--- src/rtl/uart_loader_pkg.sv ---
// Shared constants for the UART program loader: sync byte and FSM encodings.
// Latency: n/a (declarations only).
// Backpressure: n/a.
package uart_loader_pkg;

    // First byte of every program frame
    localparam logic [7:0] SYNC_BYTE = 8'hA5;

    // Loader FSM encoding
    localparam logic [2:0] LD_SYNC = 3'd0;
    localparam logic [2:0] LD_LEN0 = 3'd1;
    localparam logic [2:0] LD_LEN1 = 3'd2;
    localparam logic [2:0] LD_DATA = 3'd3;
    localparam logic [2:0] LD_CSUM = 3'd4;
    localparam logic [2:0] LD_DONE = 3'd5;

    // UART receive FSM encoding
    localparam logic [1:0] RX_IDLE  = 2'd0;
    localparam logic [1:0] RX_START = 2'd1;
    localparam logic [1:0] RX_DATA  = 2'd2;
    localparam logic [1:0] RX_STOP  = 2'd3;

endpackage

--- src/rtl/uart_loader_if.sv ---
// Instruction-memory write port driven by the loader.
// Latency: n/a (signal bundle only).
// Backpressure: none; imem accepts a write every cycle imem_we is high.
interface uart_loader_if #(
    parameter int ADDR_W = 10
);
    logic              imem_we;
    logic [ADDR_W-1:0] imem_addr;
    logic [31:0]       imem_wdata;

    modport master (output imem_we, output imem_addr, output imem_wdata);
    modport slave  (input  imem_we, input  imem_addr, input  imem_wdata);
endinterface

--- src/rtl/uart_loader_rx_byte.sv ---
// 8N1 UART receiver: 2-flop synchronizer, mid-bit sampling, one-cycle byte/error pulses.
// Latency: byte_vld pulses the cycle after the stop bit is sampled (mid stop bit).
// Backpressure: none; a byte must be consumed in its byte_vld cycle.
module uart_rx_byte
    import uart_loader_pkg::*;
#(
    parameter int DIV = 868
) (
    input  logic       CLK100MHZ,
    input  logic       rst,
    input  logic       uart_rx,
    output logic [7:0] byte_dat,
    output logic       byte_vld,
    output logic       frame_err
);
    localparam int CW = $clog2(DIV);
    localparam logic [CW-1:0] CNT_FULL = CW'(DIV - 1);
    localparam logic [CW-1:0] CNT_HALF = CW'(DIV / 2 - 1);

    logic          sync1, sync2;
    logic [1:0]    st;
    logic [CW-1:0] cnt;
    logic [2:0]    bit_idx;
    logic [7:0]    shift;

    assign byte_dat = shift;

    // Bring the asynchronous line into the clock domain; idle level is high
    always_ff @(posedge CLK100MHZ) begin
        if (rst) begin
            sync1 <= 1'b1;
            sync2 <= 1'b1;
        end else begin
            sync1 <= uart_rx;
            sync2 <= sync1;
        end
    end

    // Start-bit qualification at half a bit, then sample each bit at its centre
    always_ff @(posedge CLK100MHZ) begin
        if (rst) begin
            st        <= RX_IDLE;
            cnt       <= '0;
            bit_idx   <= '0;
            shift     <= '0;
            byte_vld  <= 1'b0;
            frame_err <= 1'b0;
        end else begin
            byte_vld  <= 1'b0;
            frame_err <= 1'b0;
            case (st)
                RX_IDLE: begin
                    if (!sync2) begin
                        st  <= RX_START;
                        cnt <= CNT_HALF;
                    end
                end
                RX_START: begin
                    if (cnt != '0) begin
                        cnt <= cnt - 1'b1;
                    end else if (sync2) begin
                        st <= RX_IDLE;          // glitch, not a start bit
                    end else begin
                        st      <= RX_DATA;
                        cnt     <= CNT_FULL;
                        bit_idx <= '0;
                    end
                end
                RX_DATA: begin
                    if (cnt != '0) begin
                        cnt <= cnt - 1'b1;
                    end else begin
                        shift <= {sync2, shift[7:1]};
                        cnt   <= CNT_FULL;
                        if (bit_idx == 3'd7) st <= RX_STOP;
                        else                 bit_idx <= bit_idx + 1'b1;
                    end
                end
                RX_STOP: begin
                    if (cnt != '0) begin
                        cnt <= cnt - 1'b1;
                    end else begin
                        if (sync2) byte_vld  <= 1'b1;
                        else       frame_err <= 1'b1;
                        st <= RX_IDLE;
                    end
                end
                default: st <= RX_IDLE;
            endcase
        end
    end
endmodule

--- src/rtl/uart_loader.sv ---
// Boot loader: receives a framed image over UART, writes 32-bit words to imem, releases the cpu.
// Latency: imem write one cycle after the 4th byte of a word; cpu_run one cycle after a good checksum.
// Backpressure: none; imem must accept every strobe, the UART cannot be stalled.
module uart_loader
    import uart_loader_pkg::*;
#(
    parameter int CLK_HZ    = 100000000,
    parameter int BAUD      = 115200,
    parameter int ADDR_W    = 10,
    parameter int MAX_WORDS = 1024
) (
    input  logic            CLK100MHZ,
    input  logic            rst,
    input  logic            uart_rx,
    uart_loader_if.master   imem,
    output logic            cpu_run,
    output logic            busy,
    output logic            load_err
);
    localparam int DIV = CLK_HZ / BAUD;
    localparam logic [16:0] MAX_N = 17'(MAX_WORDS);

    logic [7:0]  byte_dat;
    logic        byte_vld;
    logic        frame_err;

    logic [2:0]  st;
    logic [7:0]  len_lo;
    logic [15:0] len;
    logic [15:0] idx;
    logic [1:0]  bidx;
    logic [23:0] word;
    logic [7:0]  csum;
    logic [15:0] n_words;

    uart_rx_byte #(.DIV(DIV)) u_rx (
        .CLK100MHZ (CLK100MHZ),
        .rst       (rst),
        .uart_rx   (uart_rx),
        .byte_dat  (byte_dat),
        .byte_vld  (byte_vld),
        .frame_err (frame_err)
    );

    assign n_words = {byte_dat, len_lo};

    // busy covers every state between the sync byte and the checksum verdict
    always_comb begin
        busy = (st == LD_LEN0) || (st == LD_LEN1) || (st == LD_DATA) || (st == LD_CSUM);
    end

    // Frame parser: header, little-endian word assembly with imem writes, checksum verdict
    always_ff @(posedge CLK100MHZ) begin
        if (rst) begin
            st              <= LD_SYNC;
            imem.imem_we    <= 1'b0;
            imem.imem_addr  <= '0;
            imem.imem_wdata <= '0;
            cpu_run         <= 1'b0;
            load_err        <= 1'b0;
            len_lo          <= '0;
            len             <= '0;
            idx             <= '0;
            bidx            <= '0;
            word            <= '0;
            csum            <= '0;
        end else begin
            imem.imem_we <= 1'b0;
            if (st != LD_DONE && frame_err) begin
                load_err <= 1'b1;
                st       <= LD_SYNC;
            end else if (st != LD_DONE && byte_vld) begin
                case (st)
                    LD_SYNC: begin
                        if (byte_dat == SYNC_BYTE) begin
                            st       <= LD_LEN0;
                            load_err <= 1'b0;
                        end
                    end
                    LD_LEN0: begin
                        len_lo <= byte_dat;
                        st     <= LD_LEN1;
                    end
                    LD_LEN1: begin
                        if (n_words == '0 || {1'b0, n_words} > MAX_N) begin
                            load_err <= 1'b1;
                            st       <= LD_SYNC;
                        end else begin
                            len  <= n_words;
                            idx  <= '0;
                            bidx <= '0;
                            csum <= '0;
                            st   <= LD_DATA;
                        end
                    end
                    LD_DATA: begin
                        word <= {byte_dat, word[23:8]};
                        csum <= csum ^ byte_dat;
                        bidx <= bidx + 1'b1;
                        if (bidx == 2'd3) begin
                            imem.imem_we    <= 1'b1;
                            imem.imem_addr  <= idx[ADDR_W-1:0];
                            imem.imem_wdata <= {byte_dat, word};
                            idx             <= idx + 1'b1;
                            if (idx + 16'd1 == len) st <= LD_CSUM;
                        end
                    end
                    LD_CSUM: begin
                        if (byte_dat == csum) begin
                            cpu_run <= 1'b1;
                            st      <= LD_DONE;
                        end else begin
                            load_err <= 1'b1;
                            st       <= LD_SYNC;
                        end
                    end
                    default: st <= LD_SYNC;
                endcase
            end
        end
    end
endmodule

--- src/flat_wrapper.sv ---
// flat-port wrapper written by rule: the top's interface ports become plain ports
module uart_loader_flat import uart_loader_pkg::*;
#(
    parameter int CLK_HZ    = 100000000,
    parameter int BAUD      = 115200,
    parameter int ADDR_W    = 10,
    parameter int MAX_WORDS = 1024
)
  (CLK100MHZ, rst, uart_rx, cpu_run, busy, load_err, imem_imem_we, imem_imem_addr, imem_imem_wdata);
  uart_loader_if #(.ADDR_W(ADDR_W)) imem_i ();
  input  logic CLK100MHZ;
  input  logic rst;
  input  logic uart_rx;
  output logic cpu_run;
  output logic busy;
  output logic load_err;
  output wire logic [$bits(imem_i.imem_we)-1:0] imem_imem_we;
  output wire logic [$bits(imem_i.imem_addr)-1:0] imem_imem_addr;
  output wire logic [$bits(imem_i.imem_wdata)-1:0] imem_imem_wdata;
  assign imem_imem_we = imem_i.imem_we;
  assign imem_imem_addr = imem_i.imem_addr;
  assign imem_imem_wdata = imem_i.imem_wdata;
  uart_loader #(.CLK_HZ(CLK_HZ), .BAUD(BAUD), .ADDR_W(ADDR_W), .MAX_WORDS(MAX_WORDS)) u_core (.CLK100MHZ(CLK100MHZ), .rst(rst), .uart_rx(uart_rx), .imem(imem_i), .cpu_run(cpu_run), .busy(busy), .load_err(load_err));
endmodule
--- config.mk ---
export PLATFORM = asap7
export DESIGN_NAME = uart_loader_flat
export DESIGN_NICKNAME = d
export VERILOG_FILES = /design/src/rtl/uart_loader_pkg.sv /design/src/rtl/uart_loader_if.sv /design/src/rtl/uart_loader_rx_byte.sv /design/src/rtl/uart_loader.sv /design/src/flat_wrapper.sv
export SDC_FILE = /design/constraint.sdc
export NUM_CORES = 1
export LEC_CHECK = 0
export BUFFER_PORTS_ARGS = -buffer_cell BUFx2_ASAP7_75t_R
export CORE_MARGIN = 2.5
export CORE_UTILIZATION = 37
export CORNER = BC
export CTS_CLUSTER_DIAMETER = 10
export CTS_CLUSTER_SIZE = 20
export DETAILED_ROUTE_END_ITERATION = 8
export PLACE_DENSITY_LB_ADDON = 0.08
export SYNTH_ARGS = -nofsm -noshare
export SYNTH_HDL_FRONTEND = slang
export SYNTH_SLANG_ARGS = --single-unit
--- constraint.sdc ---
# times in ps, capacitances in fF
create_clock -name CLK100MHZ -period 250 [get_ports CLK100MHZ]
set_clock_uncertainty 10 [all_clocks]
set_input_delay 25 -clock CLK100MHZ [delete_from_list [all_inputs] [get_ports CLK100MHZ]]
set_output_delay 25 -clock CLK100MHZ [all_outputs]
set_load 10 [all_outputs]
==> results of run 1 <==
==> per-stage QoR <==
step	setup WS (ps)	util	hold slack, ps
after CTS	-0.151	0.442	2.97
after global placement	-2.19	0.414	21.1
after detailed placement	-4.14	0.414	21.0
after global routing	-5.13	0.444	5.82
after floorplan	-8.74	-	19.6
final	-0.0360	0.444	3.46
==> layout make-up <==
cell class | instances | area (sq um) | share of cell area
clock inverter | 13 | 2.67 | 0.0218
clock buffer | 19 | 3.92 | 0.0321
timing repair buffer | 134 | 11.6 | 0.0945
inverter | 120 | 5.26 | 0.0430
sequential | 149 | 43.5 | 0.355
multi-input combinational | 492 | 51.9 | 0.424
tap | 122 | 3.56 | 0.0291
==> logic make-up (layout without fill, tap and decap cells) <==
kind of cell	Yosys count	in the layout	share of synthesized area
simple gates	251	251	0.220
fa+ha+maj	1	1	0.00126
compound gates	211	211	0.226
flops	149	149	0.416
xor+xnor	29	29	0.0447
buf+inv	175	286	0.0911
==> path summary, 6_finish.rpt <==
path	end	depth (start not counted)	slack [ps]
setup / recovery	u_core.st[1]	7	-0.04
hold / removal	u_core.u_rx.sync2	4	3
setup reg to reg	u_core.st[1]	7	-0.04
hold reg to reg	u_core.u_rx.sync2	1	21
==> where the power goes <==
group          leakage [uW]  internal, uW  total, uW  switching [uW]
Clock               0.00526           496        954             458
Sequential           0.0246           906        912            5.77
Combinational        0.0606          42.3        100            57.9
Total                0.0904          1440       1970             522
==> timing repair <==
action                                  in CTS  in global routing
gates resized for setup                      5                  3
hold buffers                                 5                  0
pin swaps                                    3                  4
endpoints found under the setup margin       9                  9
setup buffers                                4                  6
endpoints found under the hold margin        5                  0
==> layer usage <==
| metal | GRT usage | vias up | wire length [microns] |
|---|---|---|---|
| M5 | 0.00927 | 0 | 28 |
| M7 | 0 | - | 0 |
| M3 | 0.108 | 246 | 1060 |
| M6 | 0 | 0 | 0 |
| M4 | 0.0177 | 44 | 123 |
| M1 | - | 2984 | - |
| M2 | 0.136 | 4125 | 1020 |
==> registers in the layout (all words and copies together), names as in the netlist, 8 cells and up <==
| register | cells |
|---|---|
| u_core.csum | 8 |
| u_core.u_rx.cnt | 10 |
| u_core.imem.imem_addr | 10 |
| u_core.word | 24 |
| u_core.imem.imem_wdata | 32 |
| u_core.idx | 16 |
| u_core.u_rx.byte_dat | 8 |
| u_core.len | 16 |
| u_core.len_lo | 8 |
==> cells in the mapped netlist (4+ instances only) <==
cell type,instances
NAND2x1,97
AO21x1,45
OR4x1,15
AO32x1,9
AND4x1,17
AND2x2,16
OR2x2,11
XNOR2x2,20
BUFx2,50
DFFHQNx1,149
NOR2x1,15
AOI211x1,4
AND3x1,24
INVx1,120
OR3x1,45
AOI21x1,20
AO221x1,4
OAI21x1,7
OA21x2,18
XOR2x2,8
OA211x2,100
==> worst min-delay path, cell delays in order <==
cell and delay, ps:
BUFx2 10, BUFx2 14, INVx2 26, NAND2x1 10
==> metrics.cfg, run 1 <==
[grt]
grt_pass1_wl_microns=3490
overflow=0
track_usage=0.0557
grt_pass1_vias=6652
grt_max_degree=35

[synthesis]
ys_seq_elements=149
synth_seq_area_share=0.416
synth_top_cell_by_area=DFFHQNx1
synthTopCellsByArea=DFFHQNx1 42%, OA211x2 11%, NAND2x1 8.1%
yosys_warnings=1
synth_area_sq_um=104
synth-main-ff-cell=DFFHQNx1
yosys.area.top_type_share=0.416
synthArstFlopShare=0
avgSynthCellArea_sq_um=0.128
synth_nets=819
postSynthCellCount=816
yosys.cell_types.count=34

[critical_path]
rr_startpoint=u_core.idx[1]
cp_slowest_cell=OR4x2
max_stage_delay_ps=42
crit_family=simple AND/OR/NAND/NOR gates
crit_arrival_ps=297
crit_buf_inv=0
crit_path_cell_trace=OR4x2, OR4x2, OA211x2, OR4x1, OR4x1, OA21x2, OA21x2
cp.required_ps=297
crit_type=flop to flop
end_kind=flop
startpoint=u_core.idx[1]
critPathMaxFanout=7
start_kind=flop

[sta]
worst_pin_slew_ps=98.9
timing.final.ws_setup_ps=-0.0360
slew_headroom=0.691
setup_tns_ps=-0.0360
slew_violations=0
period_share=1.00
fin_crit_ps=250
rsz0062_at_grt=yes
setup_viol=1
hold_viol_final=0
fmax_mhz=4000

[finish]
design_area_sq_um=122
instances_no_fill=1049
insertedDiodeCount=0
area_growth_pct=17.3
mostFrequentLayoutCells=148 x DFFHQNx1, 119 x INVx1, 100 x OA211x2
nets=917
final_common_cell=DFFHQNx1
fill_cells=1424
layout-drive-gt1-share=0.382

[power_and_ir_drop]
fin_total_pwr_uw=1970
peakVddDrop_mv=5.05
power_density_mw_per_mm2=16100
power.leakage_uw=0.0904

[clocking]
cts_max_level=4
numClockSinks=149
root_buffer=BUFx4
path_clk_slew_ps=14
cts_tree=built
cts_buffers=17
clockBufferDepth=2
clock_latency_ps=63

[floorplan]
fp.dieW_microns=21.8
num_io_pins=49
die_h_microns=21.8
fp.dieArea_sq_um=475
core_sq_um=276
start_util=0.378
fp-row-count=61

[hold_path]
hold_class=input port to flop
min_from=rst

[placement]
dp_hpwl_microns=1580
gp_congestion=0.564
portBuffers=48
numPlacedInstances=1002
place_area_sq_um=114

[status]
status=finished with violations
violations=negative setup slack

[drt]
wl_microns=2220
routedWlPerCell_microns=2.12
vias_per_cell=7.05
drt_iter0_markers=213
drtPass1Iterations=4
drc=0
ant_nets=0
vias=7399

[job]
cap_viol_max_count=0

Note: power is estimated with default switching activity, not from simulation.
==> run 2: changes to the inputs <==
- ABC_AREA: unset -> 1
==> metrics.cfg, run 2 <==
[status]
status=finished with violations
violations=negative setup slack

[drt]
vias_per_cell=6.51  ; -7.8%
vias=7507  ; +1.5%
drc=0  ; unchanged
dr_wl_m4_microns=120  ; -2.4%
wl_m2_microns=1050  ; +3.8%
ant_nets=0  ; unchanged
m3_length_microns=1080  ; +2.0%
drt_iter0_markers=164  ; -23%
drtPass1Iterations=4  ; unchanged
wl_microns=2290  ; +3.0%
routedWlPerCell_microns=1.98  ; -6.4%

[placement]
place_area_sq_um=126  ; +9.9%
portBuffers=48  ; unchanged
dp_hpwl_microns=1730  ; +9.1%
gp_congestion=0.533  ; -5.5%
numPlacedInstances=1114  ; +11%

[synthesis]
synth-adder-area-share=0  ; -0.00126
synthTopCellsByArea=DFFHQNx1 38%, OA21x2 10%, NAND2x1 5.8%
synthArstFlopShare=0  ; unchanged
yosys.area.top_type_share=0.384  ; -0.0325
synth_nets=898  ; +9.6%
synth_seq_area_share=0.384  ; -0.0325
synthTopCellsByCount=149 x DFFHQNx1, 149 x INVx1, 116 x OA21x2, 75 x NAND2x1, 60 x NOR2x1
synth-simple-area-share=0.203  ; -0.0169
synth_area_sq_um=113  ; +8.5%
avgSynthCellArea_sq_um=0.126  ; -1.1%
synth_comb_area_leader=compound AO/OA/AOI/OAI gates
synth_top_cell_by_area=DFFHQNx1
yosys_warnings=1  ; unchanged
yosys.cell_types.count=36  ; +5.9%
synth_compound_area_frac=0.280  ; +0.0530
synth-main-ff-cell=DFFHQNx1
ys_seq_elements=149  ; unchanged
postSynthCellCount=895  ; +9.7%
synthXorXnorAreaFrac=0.0401  ; -0.00465

[floorplan]
die_h_microns=22.5  ; +3.2%
core_sq_um=301  ; +9.3%
fp-row-count=64  ; +4.9%
num_io_pins=49  ; unchanged
start_util=0.376  ; -0.00294
fp.dieArea_sq_um=506  ; +6.5%
fp.dieW_microns=22.5  ; +3.2%

[critical_path]
cp.required_ps=291  ; -6 ps
r2r_cells=14  ; +7
crit_path_cell_trace=BUFx3, NOR2x2, NAND2x1, NOR2x2, NAND2x2, XOR2x1, XOR2x1, NAND2x1, INVx1, NAND2x1, OAI21x1, BUFx3, NAND3x1, AOI21x1
cpMostUsedCell=NAND2x1
worst-r2r-setup-slack_ps=-0.5  ; about the same
reg2reg_to=u_core.st[1]
crit_family=simple AND/OR/NAND/NOR gates
crit_type=flop to flop
crit_arrival_ps=292  ; -5 ps
start_kind=flop
cp_slowest_cell=DFFHQNx1
rr_startpoint=u_core.idx[3]
max_stage_delay_ps=41  ; about the same
crit_buf_inv=3  ; +3
critPathMaxFanout=4  ; -3
end_kind=flop

[grt]
overflow=0  ; unchanged
grt_pass1_wl_microns=3650  ; +4.6%
grt_max_degree=37  ; +5.7%
grt_pass1_vias=6964  ; +4.7%
track_usage=0.0560  ; +0.000271

[sta]
slew_headroom=0.658  ; -0.0327
fin_crit_ps=250  ; +0.459 ps
setup_viol=2  ; +1
worst_pin_slew_ps=109  ; +10.5 ps
hold_viol_final=0  ; unchanged
timing.final.ws_setup_ps=-0.495  ; -0.459 ps
period_share=1.00  ; +0.00184
fmax_mhz=3990  ; -0.18%
whs_ps=2.49  ; -0.967 ps
slew_violations=0  ; unchanged
rsz0062_at_grt=yes
setup_tns_ps=-0.706  ; -0.670 ps

[finish]
layout-drive-gt1-share=0.376  ; -0.00566
instances_no_fill=1154  ; +10%
largest-register=u_core.imem.imem_wdata
nets=1018  ; +11%
area_growth_pct=17.3  ; about the same
largestRegisters=u_core.imem.imem_wdata x32, u_core.word x24
design_area_sq_um=133  ; +8.5%
mostFrequentLayoutCells=145 x INVx1, 145 x DFFHQNx1, 116 x OA21x2
insertedDiodeCount=0  ; unchanged
largest_reg_flops=32  ; unchanged

[clocking]
root_buffer=BUFx4
clockBufferDepth=2  ; unchanged
cts_tree=built
path_clk_slew_ps=12  ; -2 ps
numClockSinks=149  ; unchanged
cts_buffers=17  ; unchanged
cts_max_level=4  ; unchanged
clock_latency_ps=63  ; about the same

[power_and_ir_drop]
power.leakage_uw=0.0944  ; +4.4%
p_sw_uw=465  ; -11%
power_density_mw_per_mm2=15700  ; -2.3%
p_sw_frac=0.223  ; -0.0421
peakVddDrop_mv=7.21  ; +43%
pwr-share-comb=0.071  ; +0.020
clkPwrFrac=0.489  ; +0.004
fin_total_pwr_uw=2080  ; +6.0%
p_int_uw=1620  ; +12%
seqPwrFrac=0.441  ; -0.023

[hold_path]
min_path_cells=3  ; -1
whs_endpoint=u_core.imem.imem_wdata[9]
min_from=rst
hold_class=input port to flop

[job]
cap_viol_max_count=0  ; unchanged

==> run 2: cell types whose count changed in the layout (fill, tap and decap cells not counted), sizes merged, moves of 11 or more <==
cell	before	now
XNOR2	21	9
OA211	100	17
AOI21	20	56
OAI21	7	41
OR3	45	2
OR4	16	1
XOR2	8	19
NOR2	15	68
BUF	153	171
NAND3	2	16
INV	128	158
NAND2	97	81
OA21	18	116
==> run 2: metal layers <==
layer | up-vias | GRT usage | part of all wire
M5 | 0 | 0.0110 | 0.017
M6 | 0 | 0 | 0
M4 | 43 | 0.0165 | 0.052
M3 | 194 | 0.108 | 0.47
M1 | 3167 | - | -
M2 | 4103 | 0.136 | 0.46
M7 | - | 0 | 0
==> run 2: cells by family (layout without fill, tap and decap cells) <==
logic type                count (synthesis)  after routing
AOI/OAI and AO/OA                       291            291
and+or+nand+nor                         228            228
buffers and inverters                   199            330
DFF                                     149            149
xor gates and xnor gates                 28             28
==> run 2: worst min-delay path, stage by stage <==
cell and delay [ps]:
BUFx2 12, INVx2 21, AO32x1 27
==> run 2: worst max path at each step <==
stage	from	to	depth (start not counted)
floorplan	u_core.u_rx.cnt[0]	u_core.u_rx.cnt[9]	12
global placement	u_core.idx[0]	u_core.st[1]	12
detailed placement	u_core.idx[0]	u_core.st[1]	12
CTS	u_core.idx[1]	u_core.st[1]	12
global route	u_core.idx[5]	u_core.st[1]	13
finish	u_core.idx[3]	u_core.st[1]	14
==> run 2: final cells by class <==
type                       count  area (sq um)
fill                        1532           169
multi-input combinational    547          59.8
sequential                   149          43.5
timing repair buffer         147          12.6
inverter                     153          6.88
clock buffer                  24          5.45
tap                          128          3.73
clock inverter                 6         0.773
==> run 2: power groups by stage <==
stage / clock network, uW / registers (uW) / logic, uW
after floorplan: 0 / 949 / 122
after global placement: 0 / 947 / 145
after detailed placement: 0 / 947 / 145
after CTS: 1030 / 918 / 147
after global routing: 1060 / 917 / 156
final: 1020 / 918 / 148
==> run 2: repair_timing <==
action | in CTS | in global routing
hold buffers | 4 | 0
pin swaps | 6 | 8
setup buffers | 4 | 2
resized for setup | 2 | 3
endpoints found under the setup margin | 11 | 7
hold endpoints to repair | 1 | 0
==> run 2: stage by stage <==
| step | setup slack, ps | utilization |
|---|---|---|
| after floorplan | -5.66 | - |
| after global placement | -4.39 | 0.416 |
| after detailed placement | -6.04 | 0.416 |
| after CTS | -4.21 | 0.439 |
| after global routing | -9.15 | 0.440 |
| final | -0.495 | 0.440 |
==> run 3: changes to the inputs <==
- REMOVE_ABC_BUFFERS: unset -> 1
==> metrics.cfg, run 3 (synthesis results as in run 2) <==
[status]
status=finished, final reports clean

[sta]
rsz0062_at_grt=yes
period_share=0.998  ; -0.00400
hold_viol_final=0  ; unchanged
fin_crit_ps=249  ; -1.00 ps
worst_pin_slew_ps=97.9  ; -11.5 ps
whs_ps=3.38  ; +0.885 ps
fmax_mhz=4010  ; +0.40%
timing.final.ws_setup_ps=0.505  ; +1.00 ps
setup_viol=0  ; -2
slew_headroom=0.694  ; +0.0359
slew_violations=0  ; unchanged
setup_tns_ps=0  ; +0.706 ps

[critical_path]
startpoint=u_core.idx[3]
crit_buf_inv=2  ; -1
end_kind=flop
start_kind=flop
max_stage_delay_ps=46  ; +5 ps
crit_path_cell_trace=NOR2x1, NAND2x2, NOR3x1, XOR2x2, XOR2x2, NAND2x1, INVx1, NAND2x1, OAI21x1, BUFx3, NAND3x1, AOI21x1
crit_family=simple AND/OR/NAND/NOR gates
crit_type=flop to flop
cp.required_ps=292  ; about the same
rr_startpoint=u_core.idx[3]
cp_slowest_cell=DFFHQNx1
crit_arrival_ps=292  ; about the same
critPathMaxFanout=5  ; +1

[power_and_ir_drop]
power_density_mw_per_mm2=15200  ; -3.1%
p_sw_uw=571  ; +23%
seqPwrFrac=0.447  ; +0.006
pwr-share-comb=0.073  ; +0.002
p_sw_frac=0.279  ; +0.0557
clkPwrFrac=0.480  ; -0.009
p_int_uw=1480  ; -8.9%
peakVddDrop_mv=6.05  ; -16%
power.leakage_uw=0.0951  ; +0.75%

[finish]
largest-register=u_core.imem.imem_wdata
mostFrequentLayoutCells=147 x INVx1, 147 x DFFHQNx1, 116 x OA21x2
layout-drive-gt1-share=0.374  ; -0.00267
design_area_sq_um=134  ; +1.3%
utilization=0.446  ; +0.00566
register_area_sq_um=43.5  ; about the same
largest_reg_flops=32  ; unchanged
multi_input_area_sq_um=59.5  ; -0.54%
fill_cells=1563  ; +2.0%
insertedDiodeCount=0  ; unchanged
largestRegisters=u_core.imem.imem_wdata x32, u_core.word x24
nets=1026  ; +0.79%
area_growth_pct=18.8

[placement]
gp_congestion=0.521  ; -2.1%
portBuffers=48  ; unchanged
place_area_sq_um=126  ; about the same
dp_hpwl_microns=1650  ; -4.7%
pre_cts_ws_ps=-6.20  ; -0.161 ps

[floorplan]
fp.dieW_microns=22.5  ; unchanged
start_util=0.376  ; unchanged
fp.dieArea_sq_um=506  ; unchanged
fp-row-count=64  ; unchanged
num_io_pins=49  ; unchanged
core_sq_um=301  ; unchanged
die_h_microns=22.5  ; unchanged

[clocking]
numClockSinks=149  ; unchanged
cts_max_level=4  ; unchanged
path_clk_slew_ps=16  ; +4 ps
clock_latency_ps=64  ; about the same
root_buffer=BUFx4
cts_tree=built
cts_buffers=17  ; unchanged
clockBufferDepth=2  ; unchanged

[hold_path]
min_from=rst
hold_class=input port to flop

[drt]
vias=7462  ; -0.60%
routedWlPerCell_microns=1.95  ; -1.6%
vias_per_cell=6.41  ; -1.5%
drt_iter0_markers=102  ; -38%
ant_nets=0  ; unchanged
drc=0  ; unchanged
drtPass1Iterations=3  ; -1
wl_microns=2270  ; -0.79%

[grt]
track_usage=0.0554  ; -0.000550
overflow=0  ; unchanged
grt_pass1_wl_microns=3630  ; -0.44%
grt_pass1_vias=6944  ; -0.29%
grt_max_degree=40  ; +8.1%

[job]
cap_viol_max_count=0  ; unchanged

run 3: layout make-up:
type	instances	area share
multi-input combinational	547	0.442
clock inverter	14	0.0281
clock buffer	18	0.0283
inverter	153	0.0510
timing repair buffer	155	0.0993
tap	128	0.0278
sequential	149	0.323
run 3: per-stage QoR:
step	power [uW]	instances
finish	2050	1164
CTS	2060	1163
global placement	1090	1120
detailed placement	1090	1120
global route	2100	1164
floorplan	1060	849
run 3: power groups by stage:
stage | sequential, uW | clock (uW) | combinational, uW
after floorplan | 948 | 0 | 114
after CTS | 915 | 1000 | 147
after detailed placement | 946 | 0 | 145
after global routing | 914 | 1030 | 156
final | 914 | 983 | 148
after global placement | 946 | 0 | 145
run 3: worst register-to-register path, delay by kind of cell (launching register included):
family | cells | stage delay (ps)
xor+xnor | 2 | 56
flops | 1 | 46
compound gates | 2 | 21
simple gates | 6 | 82
buf+inv | 2 | 24
run 3: timing repair:
action / 4_1_cts / 5_1_grt
endpoints found under the setup margin: 2 / 23
hold endpoints to repair: 14 / 0
setup buffers: 5 / 1
pin swaps: 6 / 2
gates resized for setup: 3 / 5
hold buffers: 6 / 0
run 3: final timing paths:
kind / slack (ps) / end / cells past startpoint
worst max-delay path: 0.5 / u_core.st[1] / 12
worst min-delay path: 3 / u_core.u_rx.cnt[5] / 4
worst max register to register: 0.5 / u_core.st[1] / 12
worst min register to register: 18 / u_core.u_rx.sync2 / 1
run 3: layer usage:
layer	routed length, microns	GRT usage	vias up
M2	1030	0.130	4093
M3	1110	0.110	147
M7	0	0	-
M1	-	-	3186
M4	108	0.0188	36
M5	24	0.00889	0
M6	0	0	0
